==> config.mk <==
export PLATFORM = ihp-sg13g2
export DESIGN_NAME = fb_access_arbiter
export DESIGN_NICKNAME = d
export VERILOG_FILES = /design/src/rtl/fb_access_arbiter_pkg.sv /design/src/rtl/fb_access_arbiter_rr_picker.sv /design/src/rtl/fb_access_arbiter.sv
export SDC_FILE = /design/constraint.sdc
export NUM_CORES = 1
export LEC_CHECK = 0
export BUFFER_PORTS_ARGS = -buffer_cell sg13g2_buf_2
export CORE_AREA = 17 17 109 112
export DETAILED_ROUTE_END_ITERATION = 16
export DIE_AREA = 0 0 126 129
export PLACE_DENSITY = 0.95
export SYNTH_ARGS = -nofsm -noshare
export SYNTH_HDL_FRONTEND = slang
export SYNTH_SLANG_ARGS = --single-unit
==> constraint.sdc <==
create_clock -name sobel_clk -period 4.3 [get_ports sobel_clk]
set_clock_uncertainty 0.15 [all_clocks]
set_input_delay 1.29 -clock sobel_clk [delete_from_list [all_inputs] [get_ports sobel_clk]]
set_output_delay 1.29 -clock sobel_clk [all_outputs]
set_load 0.01 [all_outputs]
==> src/rtl/fb_access_arbiter_pkg.sv <==
// Shared types and constants for the frame-buffer access arbiter.
package fb_access_arbiter_pkg;

    localparam int unsigned PIX_W         = 15;
    localparam int unsigned DEFAULT_DEPTH = 76800;
    localparam int unsigned ID_W          = 2;

    typedef enum logic [1:0] {
        ST_IDLE    = 2'd0,
        ST_GRANT   = 2'd1,
        ST_RELEASE = 2'd2
    } arb_state_e;

endpackage

==> src/rtl/fb_access_arbiter_rr_picker.sv <==
// Combinational round-robin select: first requester after ptr_i, wrapping.
module rr_picker
    import fb_access_arbiter_pkg::*;
#(
    parameter int unsigned NUM_REQ = 3
)(
    input  logic [NUM_REQ-1:0] req_i,
    input  logic [ID_W-1:0]    ptr_i,
    output logic               valid_o,
    output logic [ID_W-1:0]    idx_o
);

    logic [ID_W-1:0] cand;

    // Scan from farthest to nearest so the nearest hit after ptr_i wins.
    always_comb begin
        valid_o = 1'b0;
        idx_o   = '0;
        cand    = '0;
        for (int i = NUM_REQ; i >= 1; i--) begin
            cand = ID_W'((32'(ptr_i) + 32'(i)) % NUM_REQ);
            if (req_i[cand]) begin
                valid_o = 1'b1;
                idx_o   = cand;
            end
        end
    end

endmodule

==> src/rtl/fb_access_arbiter.sv <==
// Round-robin frame-buffer arbiter with hold timeout and per-client lockout.
module fb_access_arbiter
    import fb_access_arbiter_pkg::*;
#(
    parameter int unsigned NUM_REQ  = 3,
    parameter int unsigned depth    = DEFAULT_DEPTH,
    parameter int unsigned addrBits = $clog2(depth),
    parameter int unsigned MAX_HOLD = 131072
)(
    input  logic                         sobel_clk,
    input  logic                         reset,
    input  logic [NUM_REQ-1:0]           rq,
    output logic [NUM_REQ-1:0]           ack,
    input  logic [NUM_REQ*addrBits-1:0]  cli_addr,
    input  logic [NUM_REQ-1:0]           cli_we,
    input  logic [NUM_REQ*PIX_W-1:0]     cli_wdata,
    output logic [addrBits-1:0]          mem_addr,
    output logic                         mem_we,
    output logic [PIX_W-1:0]             mem_wdata,
    output logic                         mem_en,
    output logic [ID_W-1:0]              grant_id,
    output logic                         timeout_err
);

    localparam int unsigned HOLD_W = (MAX_HOLD > 2) ? $clog2(MAX_HOLD) : 1;
    localparam logic [HOLD_W-1:0] HOLD_LAST = HOLD_W'(MAX_HOLD - 1);

    arb_state_e        state_q, state_d;
    logic [ID_W-1:0]   grant_id_q, grant_id_d;
    logic [ID_W-1:0]   last_grant_q, last_grant_d;
    logic [NUM_REQ-1:0] mask_q, mask_d;
    logic [HOLD_W-1:0] hold_q, hold_d;
    logic              timeout_q, timeout_d;

    logic              pick_valid;
    logic [ID_W-1:0]   pick_idx;
    int unsigned       sel;

    rr_picker #(
        .NUM_REQ (NUM_REQ)
    ) u_picker (
        .req_i   (rq & ~mask_q),
        .ptr_i   (last_grant_q),
        .valid_o (pick_valid),
        .idx_o   (pick_idx)
    );

    // State and bookkeeping registers, synchronous reset.
    always_ff @(posedge sobel_clk) begin
        if (reset) begin
            state_q      <= ST_IDLE;
            grant_id_q   <= '0;
            last_grant_q <= ID_W'(NUM_REQ - 1);
            mask_q       <= '0;
            hold_q       <= '0;
            timeout_q    <= 1'b0;
        end else begin
            state_q      <= state_d;
            grant_id_q   <= grant_id_d;
            last_grant_q <= last_grant_d;
            mask_q       <= mask_d;
            hold_q       <= hold_d;
            timeout_q    <= timeout_d;
        end
    end

    // Next-state: arbitrate in IDLE, hold/timeout in GRANT, one gap cycle in RELEASE.
    always_comb begin
        state_d      = state_q;
        grant_id_d   = grant_id_q;
        last_grant_d = last_grant_q;
        mask_d       = mask_q & rq;      // a low request lifts the lockout
        hold_d       = hold_q;
        timeout_d    = 1'b0;
        unique case (state_q)
            ST_IDLE: begin
                if (pick_valid) begin
                    state_d    = ST_GRANT;
                    grant_id_d = pick_idx;
                    hold_d     = '0;
                end
            end
            ST_GRANT: begin
                if (!rq[grant_id_q]) begin
                    state_d = ST_RELEASE;
                end else if (hold_q == HOLD_LAST) begin
                    state_d            = ST_RELEASE;
                    timeout_d          = 1'b1;
                    mask_d[grant_id_q] = 1'b1;
                end else begin
                    hold_d = hold_q + HOLD_W'(1);
                end
            end
            ST_RELEASE: begin
                last_grant_d = grant_id_q;
                state_d      = ST_IDLE;
            end
            default: begin
                state_d = ST_IDLE;
            end
        endcase
    end

    // Bus mux: granted client's slice while GRANT, zeros otherwise.
    always_comb begin
        sel         = 32'(grant_id_q);
        mem_en      = (state_q == ST_GRANT);
        ack         = '0;
        mem_addr    = '0;
        mem_wdata   = '0;
        mem_we      = 1'b0;
        if (mem_en) begin
            ack       = NUM_REQ'(1) << grant_id_q;
            mem_addr  = cli_addr[sel*addrBits +: addrBits];
            mem_wdata = cli_wdata[sel*PIX_W +: PIX_W];
            mem_we    = cli_we[grant_id_q];
        end
        grant_id    = grant_id_q;
        timeout_err = timeout_q;
    end

endmodule

==> results.json, run 1 <==
{
  "grt_max_degree": 9,
  "synth.lib_cells_used.distinct": 31,
  "timing.critical_path.required_ns": 2.86,
  "antenna_cells_inserted": 0,
  "crit_path_max_incr_delay_ns": 0.12,
  "clkLatencyLatePin_ns": 0.19,
  "grt_pass1_vias": 2709,
  "cts-hold-fix-buffers": 0,
  "sw_frac_of_total": 0.240,
  "period_share": 0.735,
  "ys.warnings.count": 1,
  "syn2layout_area_growth_pct": 36.5,
  "groute.usage.overall": 0.107,
  "vdd_ir_drop_max_uv": 2630,
  "top_level_ports": 144,
  "post_cts.resized_instances": 0,
  "timing.setup.tns_ns": 0,
  "crit-reg2reg-launch": "grant_id[1]",
  "detailed_place_hpwl_um": 11200,
  "timing.critical_path.to_type": "output pin",
  "setup_viol": 0,
  "intPower_uw": 475,
  "post-synth-top-area-fraction": 0.308,
  "initial_core_utilization": 0.516,
  "crit_path_start": "cli_wdata[14]",
  "worst_path_dominant_cell_family": "buffers and inverters",
  "die_h_um": 129,
  "dpl.cell_count": 488,
  "tritoncts": "done",
  "drc": 0,
  "drt_first_iter_violations": 229,
  "clock.fmax_mhz": 316,
  "die-area_um2": 16300,
  "cp_cell_sequence": "buf_2, mux2_1, a22oi_1, nor2_1, buf_2",
  "ys_seq_area_frac": 0.308,
  "cp.buffers_inverters": 2,
  "worst-endpoint-arrival_ns": 1.72,
  "max-slew-margin-rel": 0.862,
  "antenna_found_initial": 0,
  "path_common_cell": "sg13g2_buf_2",
  "slowest_stage": "sg13g2_mux2_1",
  "post_route_cells_drive_above_1_share": 0.308,
  "port_buffers": 143,
  "grt_first_pass_wirelength_um": 19300,
  "nWellTaps": 0,
  "synthCells": 315,
  "maximum_root_to_sink_buffer_count": 2,
  "fanout_violations": 0,
  "worst_hold_path_type": "flop to flop",
  "rsz0062_at_grt": "no",
  "fillers": 435,
  "synth_top_flop_cell": "sg13g2_dfrbpq_1",
  "die_width_um": 126,
  "routed_via_density": 6.06,
  "critical_path_class": "primary input to output pin",
  "pwr-share-clk": 0.156,
  "leakage_uw": 0.184,
  "worstRegToRegCells": 9,
  "seq_cells_post_synth": 27,
  "result_of_the_run": "finished, final reports clean",
  "core_area_um2": 8320,
  "timing.rr.end": "hold_q[4]",
  "finalHoldViolCount": 0,
  "synth_area_leader_cell": "sg13g2_dfrbpq_1",
  "syn-mean-instance-area_um2": 13.6,
  "finish.net_count": 599,
  "cts.clk_slew.worst_paths_ns": 0.05,
  "count_of_standard_cell_rows": 24,
  "synth_common_cells": "sg13g2_a22oi_1, sg13g2_nor2_1, sg13g2_mux2_1",
  "synth.top_cells.by_area": "sg13g2_dfrbpq_1, sg13g2_mux2_1, sg13g2_a22oi_1",
  "power.density_cell_area_nw_per_um2": 107,
  "power.net_switching_uw": 150,
  "detailroute.via_count": 2992,
  "drtAntennaViolNets": 0,
  "endpoint": "mem_wdata[14]",
  "cts-buffers-inserted": 5,
  "regToRegSetupSlack_ns": 2.23,
  "critical_path.max_fanout": 1,
  "cts-root-buf": "sg13g2_buf_4",
  "cts_post_setup_buffers_inserted": 0,
  "max_slew.worst_pin.slew_ns": 0.346,
  "routabilityCongestion": 0.539,
  "grt.overflow.total": 0,
  "route.final.wire_length_um": 13000,
  "final_instance_count_without_filler_cells": 494,
  "max-cap-violations": 0,
  "drt_pass1_iterations": 4,
  "timing.critical_path.depth": 5,
  "netlist_area_um2": 4290,
  "share_comb_of_total_power": 0.277,
  "clock_sink_count": 27,
  "routed_wire_length_per_instance_um": 26.3,
  "power_frac_seq": 0.567,
  "final.min_clock_period_ns": 3.16,
  "start_kind": "primary input",
  "htree_levels": 2,
  "timing.final.max_slew_violations": 0
}
==> cells by family after synthesis <==
kind of cell / share of synthesized area
and+or+nand+nor: 0.286
AOI/OAI and AO/OA: 0.175
buffers and inverters: 0.0669
muxes: 0.161
DFF: 0.308
other: 0.00169
==> registers in the layout, summed over array words and instances, names as in the netlist <==
register and cells:
grant_id 2, hold_q 17, last_grant_q 2, mask_q 3, state_q 2, timeout_err 1
==> placed cells by master (no fill, tap or decap), drive strengths merged <==
cell    netlist  final
or2           4      4
a221oi        1      1
a22oi        41     41
nor3          9      9
or3           1      1
tiehi         1     27
nand2        20     20
nand2b        8      8
and2          5      5
nand3b        8      8
a21o          3      3
nand3        12     12
buf          24    176
nor2         41     41
nor2b         8      8
dfrbpq       27     27
or4           4      4
nand4         8      8
o21ai        10     10
a21oi        18     18
and3          4      4
inv          16     17
mux2         38     38
nor4          4      4
==> per-layer routing <==
metal	track usage	wire length (um)
Metal4	0.00120	646
Metal5	0	0
Metal3	0.145	5320
Metal2	0.305	7050
==> worst min-delay path, delay by kind of cell, from the launching register on <==
family | cells | cell delay [ns]
AO/OA/AOI/OAI | 1 | 0.05
buffers and inverters | 1 | 0.04
flip-flops | 1 | 0.19
==> final cells by class <==
class,instances,area [um^2],share of cell area
Clock buffer,5,72.6,0.0124
Clock inverter,1,5.44,0.000929
Inverter,16,87.1,0.0149
Multi-Input combinational cell,247,2670,0.456
Sequential cell,27,1320,0.226
Tie cell,27,196,0.0335
Timing Repair Buffer,171,1500,0.256
==> power groups by stage <==
stage | logic (uW) | registers (uW) | clock network [uW]
3_3_place_gp | 164 | 359 | 0
6_report | 173 | 354 | 97.2
5_1_grt | 188 | 355 | 107
2_1_floorplan | 94.6 | 357 | 0
3_5_place_dp | 170 | 359 | 0
4_1_cts | 171 | 354 | 98.9
==> how the worst min path moves through the flow <==
stage	from	end	slack, ns	cells after the start
floorplan	hold_q[16]	hold_q[16]	0.12	2
global placement	hold_q[16]	hold_q[16]	0.13	2
detailed placement	hold_q[16]	hold_q[16]	0.14	2
CTS	hold_q[16]	hold_q[16]	0.16	2
global route	mask_q[2]	mask_q[2]	0.17	2
finish	hold_q[16]	hold_q[16]	0.16	2
==> metrics by stage <==
step,worst slack [ns],hold slack [ns],instance area (um^2),total power (uW),util
2_1_floorplan,1.34,0.118,4480,451,-
3_3_place_gp,1.18,0.133,5780,523,0.695
3_5_place_dp,1.15,0.144,5780,529,0.695
4_1_cts,1.14,0.157,5860,624,0.704
5_1_grt,1.12,0.171,5860,650,0.704
6_report,1.14,0.156,5860,624,0.704
(Power assumes the default switching activity.)
==> run 2, diff against run 1 <==
--- a/config.mk
+++ b/config.mk
@@ -6,10 +6,10 @@
 export NUM_CORES = 1
 export LEC_CHECK = 0
 export BUFFER_PORTS_ARGS = -buffer_cell sg13g2_buf_2
-export CORE_AREA = 17 17 109 112
+export CORE_AREA = 17 17 118 121
 export DETAILED_ROUTE_END_ITERATION = 16
-export DIE_AREA = 0 0 126 129
-export PLACE_DENSITY = 0.95
+export DIE_AREA = 0 0 135 138
+export PLACE_DENSITY = 0.89
 export SYNTH_ARGS = -nofsm -noshare
 export SYNTH_HDL_FRONTEND = slang
 export SYNTH_SLANG_ARGS = --single-unit
==> constraint.sdc (replaced) <==
create_clock -name sobel_clk -period 2.7 [get_ports sobel_clk]
set_clock_uncertainty 0.15 [all_clocks]
set_input_delay 0.81 -clock sobel_clk [delete_from_list [all_inputs] [get_ports sobel_clk]]
set_output_delay 0.81 -clock sobel_clk [all_outputs]
set_load 0.01 [all_outputs]
==> run 2 against run 1 <==
Against the previous run:
- clock-buffer cell count is the same
- utilization shrank 13 points
- sequential power grew 59%
==> results.json, run 2 (synthesis results as in run 1) <==
{
  "result_of_the_run": "finished, final reports clean",
  "routabilityCongestion": 0.462,
  "final.min_clock_period_ns": 2.46,
  "setup_viol": 0,
  "metal4RoutedLength_um": 609,
  "grt_first_pass_wirelength_um": 18800,
  "drt_first_iter_violations": 269,
  "groute.usage.overall": 0.0881,
  "timing.final.max_slew_violations": 0,
  "critical_path.max_fanout": 8,
  "route.final.wire_length_um": 12800,
  "tritoncts": "done",
  "die_h_um": 138,
  "antenna_found_initial": 0,
  "die-area_um2": 18600,
  "cts.clk_slew.worst_paths_ns": 0.05,
  "nWellTaps": 0,
  "largest_registers": "hold_q: 17 flops, mask_q: 3 flops",
  "post_route_cells_drive_above_1_share": 0.307,
  "cts-root-buf": "sg13g2_buf_4",
  "drtAntennaViolNets": 0,
  "fanout_violations": 0,
  "wl_metal3_um": 5650,
  "max-cap-violations": 0,
  "wl_metal2_um": 6530,
  "layout_commonest_cell": "sg13g2_buf_2",
  "clkLatencyLatePin_ns": 0.20,
  "vdd_ir_drop_max_uv": 1880,
  "max-slew-margin-rel": 0.823,
  "drc": 0,
  "max_slew.worst_pin.slew_ns": 0.444,
  "drt_pass1_iterations": 4,
  "worst_slack_ns": 0.238,
  "detailed_place_hpwl_um": 11100,
  "cts_post_setup_buffers_inserted": 0,
  "start_kind": "flop",
  "clock.fmax_mhz": 406,
  "largest_register_ff_count": 17,
  "top_level_ports": 144,
  "top_signal_layer_used": "Metal4",
  "critical_path_class": "flop to output pin",
  "rsz0062_at_grt": "no",
  "top_register": "hold_q",
  "grt_max_degree": 9,
  "commonest_cells_after_routing_fill_and_taps_aside": "sg13g2_buf_2, sg13g2_nor2_1, sg13g2_a22oi_1",
  "worst_hold_path_type": "flop to flop",
  "timing.critical_path.required_ns": 1.74,
  "cts-hold-fix-buffers": 0,
  "power.density_cell_area_nw_per_um2": 170,
  "detailroute.via_count": 2973,
  "period_share": 0.912,
  "finalHoldViolCount": 0,
  "count_of_standard_cell_rows": 27,
  "maximum_root_to_sink_buffer_count": 2,
  "finish.net_count": 600,
  "clock_sink_count": 27,
  "timing.setup.tns_ns": 0,
  "routed_wire_length_per_instance_um": 25.8,
  "initial_core_utilization": 0.419,
  "grt.overflow.total": 0,
  "timing.critical_path.to_type": "output pin",
  "routed_via_density": 6.01,
  "antenna_cells_inserted": 0,
  "post_cts.resized_instances": 0,
  "leakage_uw": 0.298,
  "worst_setup_slack_before_clock_tree_synthesis_ns": 0.417,
  "core_area_um2": 10200,
  "htree_levels": 2,
  "port_buffers": 143,
  "syn2layout_area_growth_pct": 36.7,
  "die_width_um": 135,
  "grt_pass1_vias": 2822,
  "worst-endpoint-arrival_ns": 1.50,
  "cts-buffers-inserted": 5
}
## run 2: cell types whose count changed in the layout (fill, tap and decap cells not counted), sizes merged
cell / delta
buf: +1
## run 2: stage by stage
| step | cell area, um^2 | hold WS, ns | std cells | power [uW] | utilization |
|---|---|---|---|---|---|
| CTS | 5860 | 0.148 | 495 | 996 | 0.573 |
| global route | 5860 | 0.175 | 495 | 1040 | 0.573 |
| floorplan | 4480 | 0.118 | 341 | 719 | - |
| detailed placement | 5790 | 0.134 | 489 | 843 | 0.565 |
| global placement | 5790 | 0.127 | 489 | 833 | 0.565 |
| finish | 5860 | 0.153 | 495 | 994 | 0.573 |
## run 2: worst paths after layout
check                                  from       endpoint  slack [ns]  cells after the start
worst max register to register    hold_q[1]      hold_q[4]        0.84                      6
worst max-delay path            grant_id[0]  mem_wdata[12]        0.24                      7
worst min register to register   hold_q[16]     hold_q[16]        0.15                      2
worst min-delay path             hold_q[16]     hold_q[16]        0.15                      2
## run 2: worst max-delay path: stages (launching register included)
cell	delay (ns)
sg13g2_dfrbpq_1	0.27
sg13g2_inv_1	0.16
sg13g2_nor2_1	0.21
sg13g2_buf_1	0.21
sg13g2_buf_1	0.16
sg13g2_a22oi_1	0.11
sg13g2_nor2_1	0.07
sg13g2_buf_2	0.10
## run 2: layout make-up
class	count	area [um^2]
repair buffers	172	1510
inverters	16	87.1
fillers	599	4370
multi-input cells	247	2670
tie cells	27	196
clock inverters	1	5.44
clock buffers	5	72.6
flip-flops and latches	27	1320
## run 2: power by group
part           internal [uW]  switching, uW  total (uW)
logic                    131            145         276
clock network           69.7           84.6         154
registers                556           8.06         564
## run 2: per-layer routing
metal | global-route usage | vias to the layer above
Metal3 | 0.133 | 121
Metal1 | - | 1490
Metal5 | 0 | -
Metal2 | 0.226 | 1362
Metal4 | 0.00194 | 0
==> run 3, diff against run 2 <==
--- a/config.mk
+++ b/config.mk
@@ -7,8 +7,10 @@
 export LEC_CHECK = 0
 export BUFFER_PORTS_ARGS = -buffer_cell sg13g2_buf_2
 export CORE_AREA = 17 17 118 121
+export CTS_CLUSTER_SIZE = 8
 export DETAILED_ROUTE_END_ITERATION = 16
 export DIE_AREA = 0 0 135 138
+export GPL_TIMING_DRIVEN = 0
 export PLACE_DENSITY = 0.89
 export SYNTH_ARGS = -nofsm -noshare
 export SYNTH_HDL_FRONTEND = slang
==> constraint.sdc (replaced) <==
create_clock -name sobel_clk -period 2.7 [get_ports sobel_clk]
set_clock_uncertainty 0.15 [all_clocks]
set_input_delay 0.405 -clock sobel_clk [delete_from_list [all_inputs] [get_ports sobel_clk]]
set_output_delay 0.405 -clock sobel_clk [all_outputs]
set_load 0.01 [all_outputs]
==> run 3 against run 2 <==
Against the previous run:
- flip-flop and latch count did not move
- global-route usage is 0.34 points higher
- die area did not move
- utilization up 1.3 points
- worst setup slack better by 0.18 ns
- sequential share of layout area shrank 0.50 points
- clock-buffer cell count stayed put
- total power grew 1.3%
- register-to-register slack is essentially flat
- first-iteration DRC count down 10%
- non-clock buffer count grew 15
- critical path type unchanged
- largest cell class unchanged
- largest power group unchanged
- highest routed layer is now Metal5
==> results.json, run 3 (synthesis results as in run 1) <==
{
  "min_path_cells": 2,
  "antenna_cells_inserted": 0,
  "rsz0062_at_grt": "no",
  "grt_max_degree": 11,
  "slowest_stage": "sg13g2_buf_1",
  "power.density_cell_area_nw_per_um2": 168,
  "syn2layout_area_growth_pct": 39.8,
  "cts.clk_slew.worst_paths_ns": 0.05,
  "die_h_um": 138,
  "timing.critical_path.to_type": "output pin",
  "cts-root-buf": "sg13g2_buf_4",
  "cp.buffers_inverters": 6,
  "route.final.wire_length_um": 13400,
  "fillers": 566,
  "worst_slack_ns": 0.418,
  "post_route_cells_drive_above_1_share": 0.304,
  "timing.critical_path.required_ns": 2.14,
  "detailroute.via_count": 3053,
  "max-cap-violations": 0,
  "die-area_um2": 18600,
  "metal4RoutedLength_um": 832,
  "drt_first_iter_violations": 241,
  "clock_sink_count": 27,
  "port_buffers": 143,
  "count_of_standard_cell_rows": 27,
  "die_width_um": 135,
  "core_area_um2": 10200,
  "timing.rr.end": "hold_q[8]",
  "wl_metal2_um": 6500,
  "max-slew-margin-rel": 0.880,
  "antenna_found_initial": 0,
  "wl_metal3_um": 6010,
  "worstRegToRegCells": 8,
  "routed_wire_length_per_instance_um": 26.2,
  "initial_core_utilization": 0.419,
  "hold_start": "hold_q[16]",
  "timing.setup.tns_ns": 0,
  "cp_cell_sequence": "buf_1, buf_1, buf_1, buf_1, buf_1, mux2_1, a22oi_1, nor2_1, buf_2",
  "worst_path_dominant_cell_family": "buffers and inverters",
  "cts-buffers-inserted": 5,
  "clock.fmax_mhz": 438,
  "top_register": "hold_q",
  "worst_hold_path_type": "flop to flop",
  "crit-reg2reg-launch": "hold_q[1]",
  "crit_path_max_incr_delay_ns": 0.24,
  "finalHoldViolCount": 0,
  "timing.final.max_slew_violations": 0,
  "tritoncts": "done",
  "grt_first_pass_wirelength_um": 19600,
  "critical_path_class": "flop to output pin",
  "final.min_clock_period_ns": 2.28,
  "hold_path_end": "hold_q[16]",
  "commonest_cells_after_routing_fill_and_taps_aside": "sg13g2_buf_2, sg13g2_buf_1, sg13g2_nor2_1, sg13g2_a22oi_1, sg13g2_mux2_1",
  "largest_register_ff_count": 17,
  "drt_pass1_iterations": 4,
  "layout_commonest_cell": "sg13g2_buf_2",
  "max_slew.worst_pin.slew_ns": 0.302,
  "fanout_violations": 0,
  "setup_viol": 0,
  "combined_area_of_the_multi_input_logic_cells_um2": 2670,
  "path_common_cell": "sg13g2_buf_1",
  "start_kind": "flop",
  "post_cts.resized_instances": 0,
  "drc": 0,
  "critical_path.max_fanout": 8,
  "vdd_ir_drop_max_uv": 1880,
  "result_of_the_run": "finished, final reports clean",
  "cts_post_setup_buffers_inserted": 0,
  "worst_setup_slack_before_clock_tree_synthesis_ns": 0.663,
  "nWellTaps": 0,
  "drtAntennaViolNets": 0,
  "clkLatencyLatePin_ns": 0.20,
  "maximum_root_to_sink_buffer_count": 2,
  "detailed_place_hpwl_um": 11500,
  "grt.overflow.total": 0,
  "regToRegSetupSlack_ns": 0.85,
  "cts-hold-fix-buffers": 0,
  "period_share": 0.845,
  "largest_registers": "hold_q: 17 flops, mask_q: 3 flops",
  "worst-endpoint-arrival_ns": 1.73,
  "leakage_uw": 0.300,
  "finish.net_count": 615,
  "ff_latch_area_um2": 1320,
  "grt_pass1_vias": 2764,
  "routabilityCongestion": 0.476,
  "routed_via_density": 5.99,
  "groute.usage.overall": 0.0915,
  "top_level_ports": 144,
  "htree_levels": 2
}
-- run 3: changes by cell type in the layout (fill, tap and decap cells not counted), sizes merged --
cell  before  now
buf      177  192
-- run 3: worst max-delay path by stage --
stage | to | from | cells past startpoint
global route | mem_addr[13] | grant_id[1] | 9
global placement | mem_wdata[13] | grant_id[1] | 7
CTS | mem_addr[13] | grant_id[1] | 9
floorplan | mem_addr[11] | grant_id[1] | 6
detailed placement | mem_addr[13] | grant_id[1] | 9
finish | mem_addr[13] | grant_id[1] | 9
-- run 3: final cells by class --
| cell class | instances | area share |
|---|---|---|
| flip-flops and latches | 27 | 0.221 |
| clock inverters | 1 | 0.000907 |
| repair buffers | 163 | 0.240 |
| clock buffers | 5 | 0.0121 |
| inverters | 16 | 0.0145 |
| tie cells | 27 | 0.0327 |
| multi-input cells | 247 | 0.446 |
| plain buffers | 24 | 0.0333 |
-- run 3: tightest hold or removal path: stages, from the launching register on --
cell	delay, ns
sg13g2_dfrbpq_1	0.19
sg13g2_inv_1	0.03
sg13g2_a21oi_1	0.05
-- run 3: report_power, final --
| part | switching, uW | internal, uW |
|---|---|---|
| Sequential | 7.36 | 556 |
| Clock | 82.6 | 69.6 |
| Combinational | 153 | 138 |
| Total | 243 | 764 |
-- run 3: routing by layer --
layer	GRT usage	vias up	part of all wire
Metal5	0	-	0.00097
Metal4	0.00146	3	0.062
Metal3	0.138	166	0.45
Metal2	0.236	1364	0.49
Metal1	-	1520	-
-- run 3: per-stage QoR --
step / total power, uW / area, um^2 / instances / utilization / hold slack [ns]
2_1_floorplan: 719 / 4480 / 341 / - / 0.118
3_3_place_gp: 834 / 5780 / 484 / 0.564 / 0.131
3_5_place_dp: 855 / 5910 / 503 / 0.578 / 0.140
4_1_cts: 1010 / 5990 / 509 / 0.585 / 0.153
5_1_grt: 1050 / 6000 / 510 / 0.586 / 0.166
6_report: 1010 / 6000 / 510 / 0.586 / 0.154
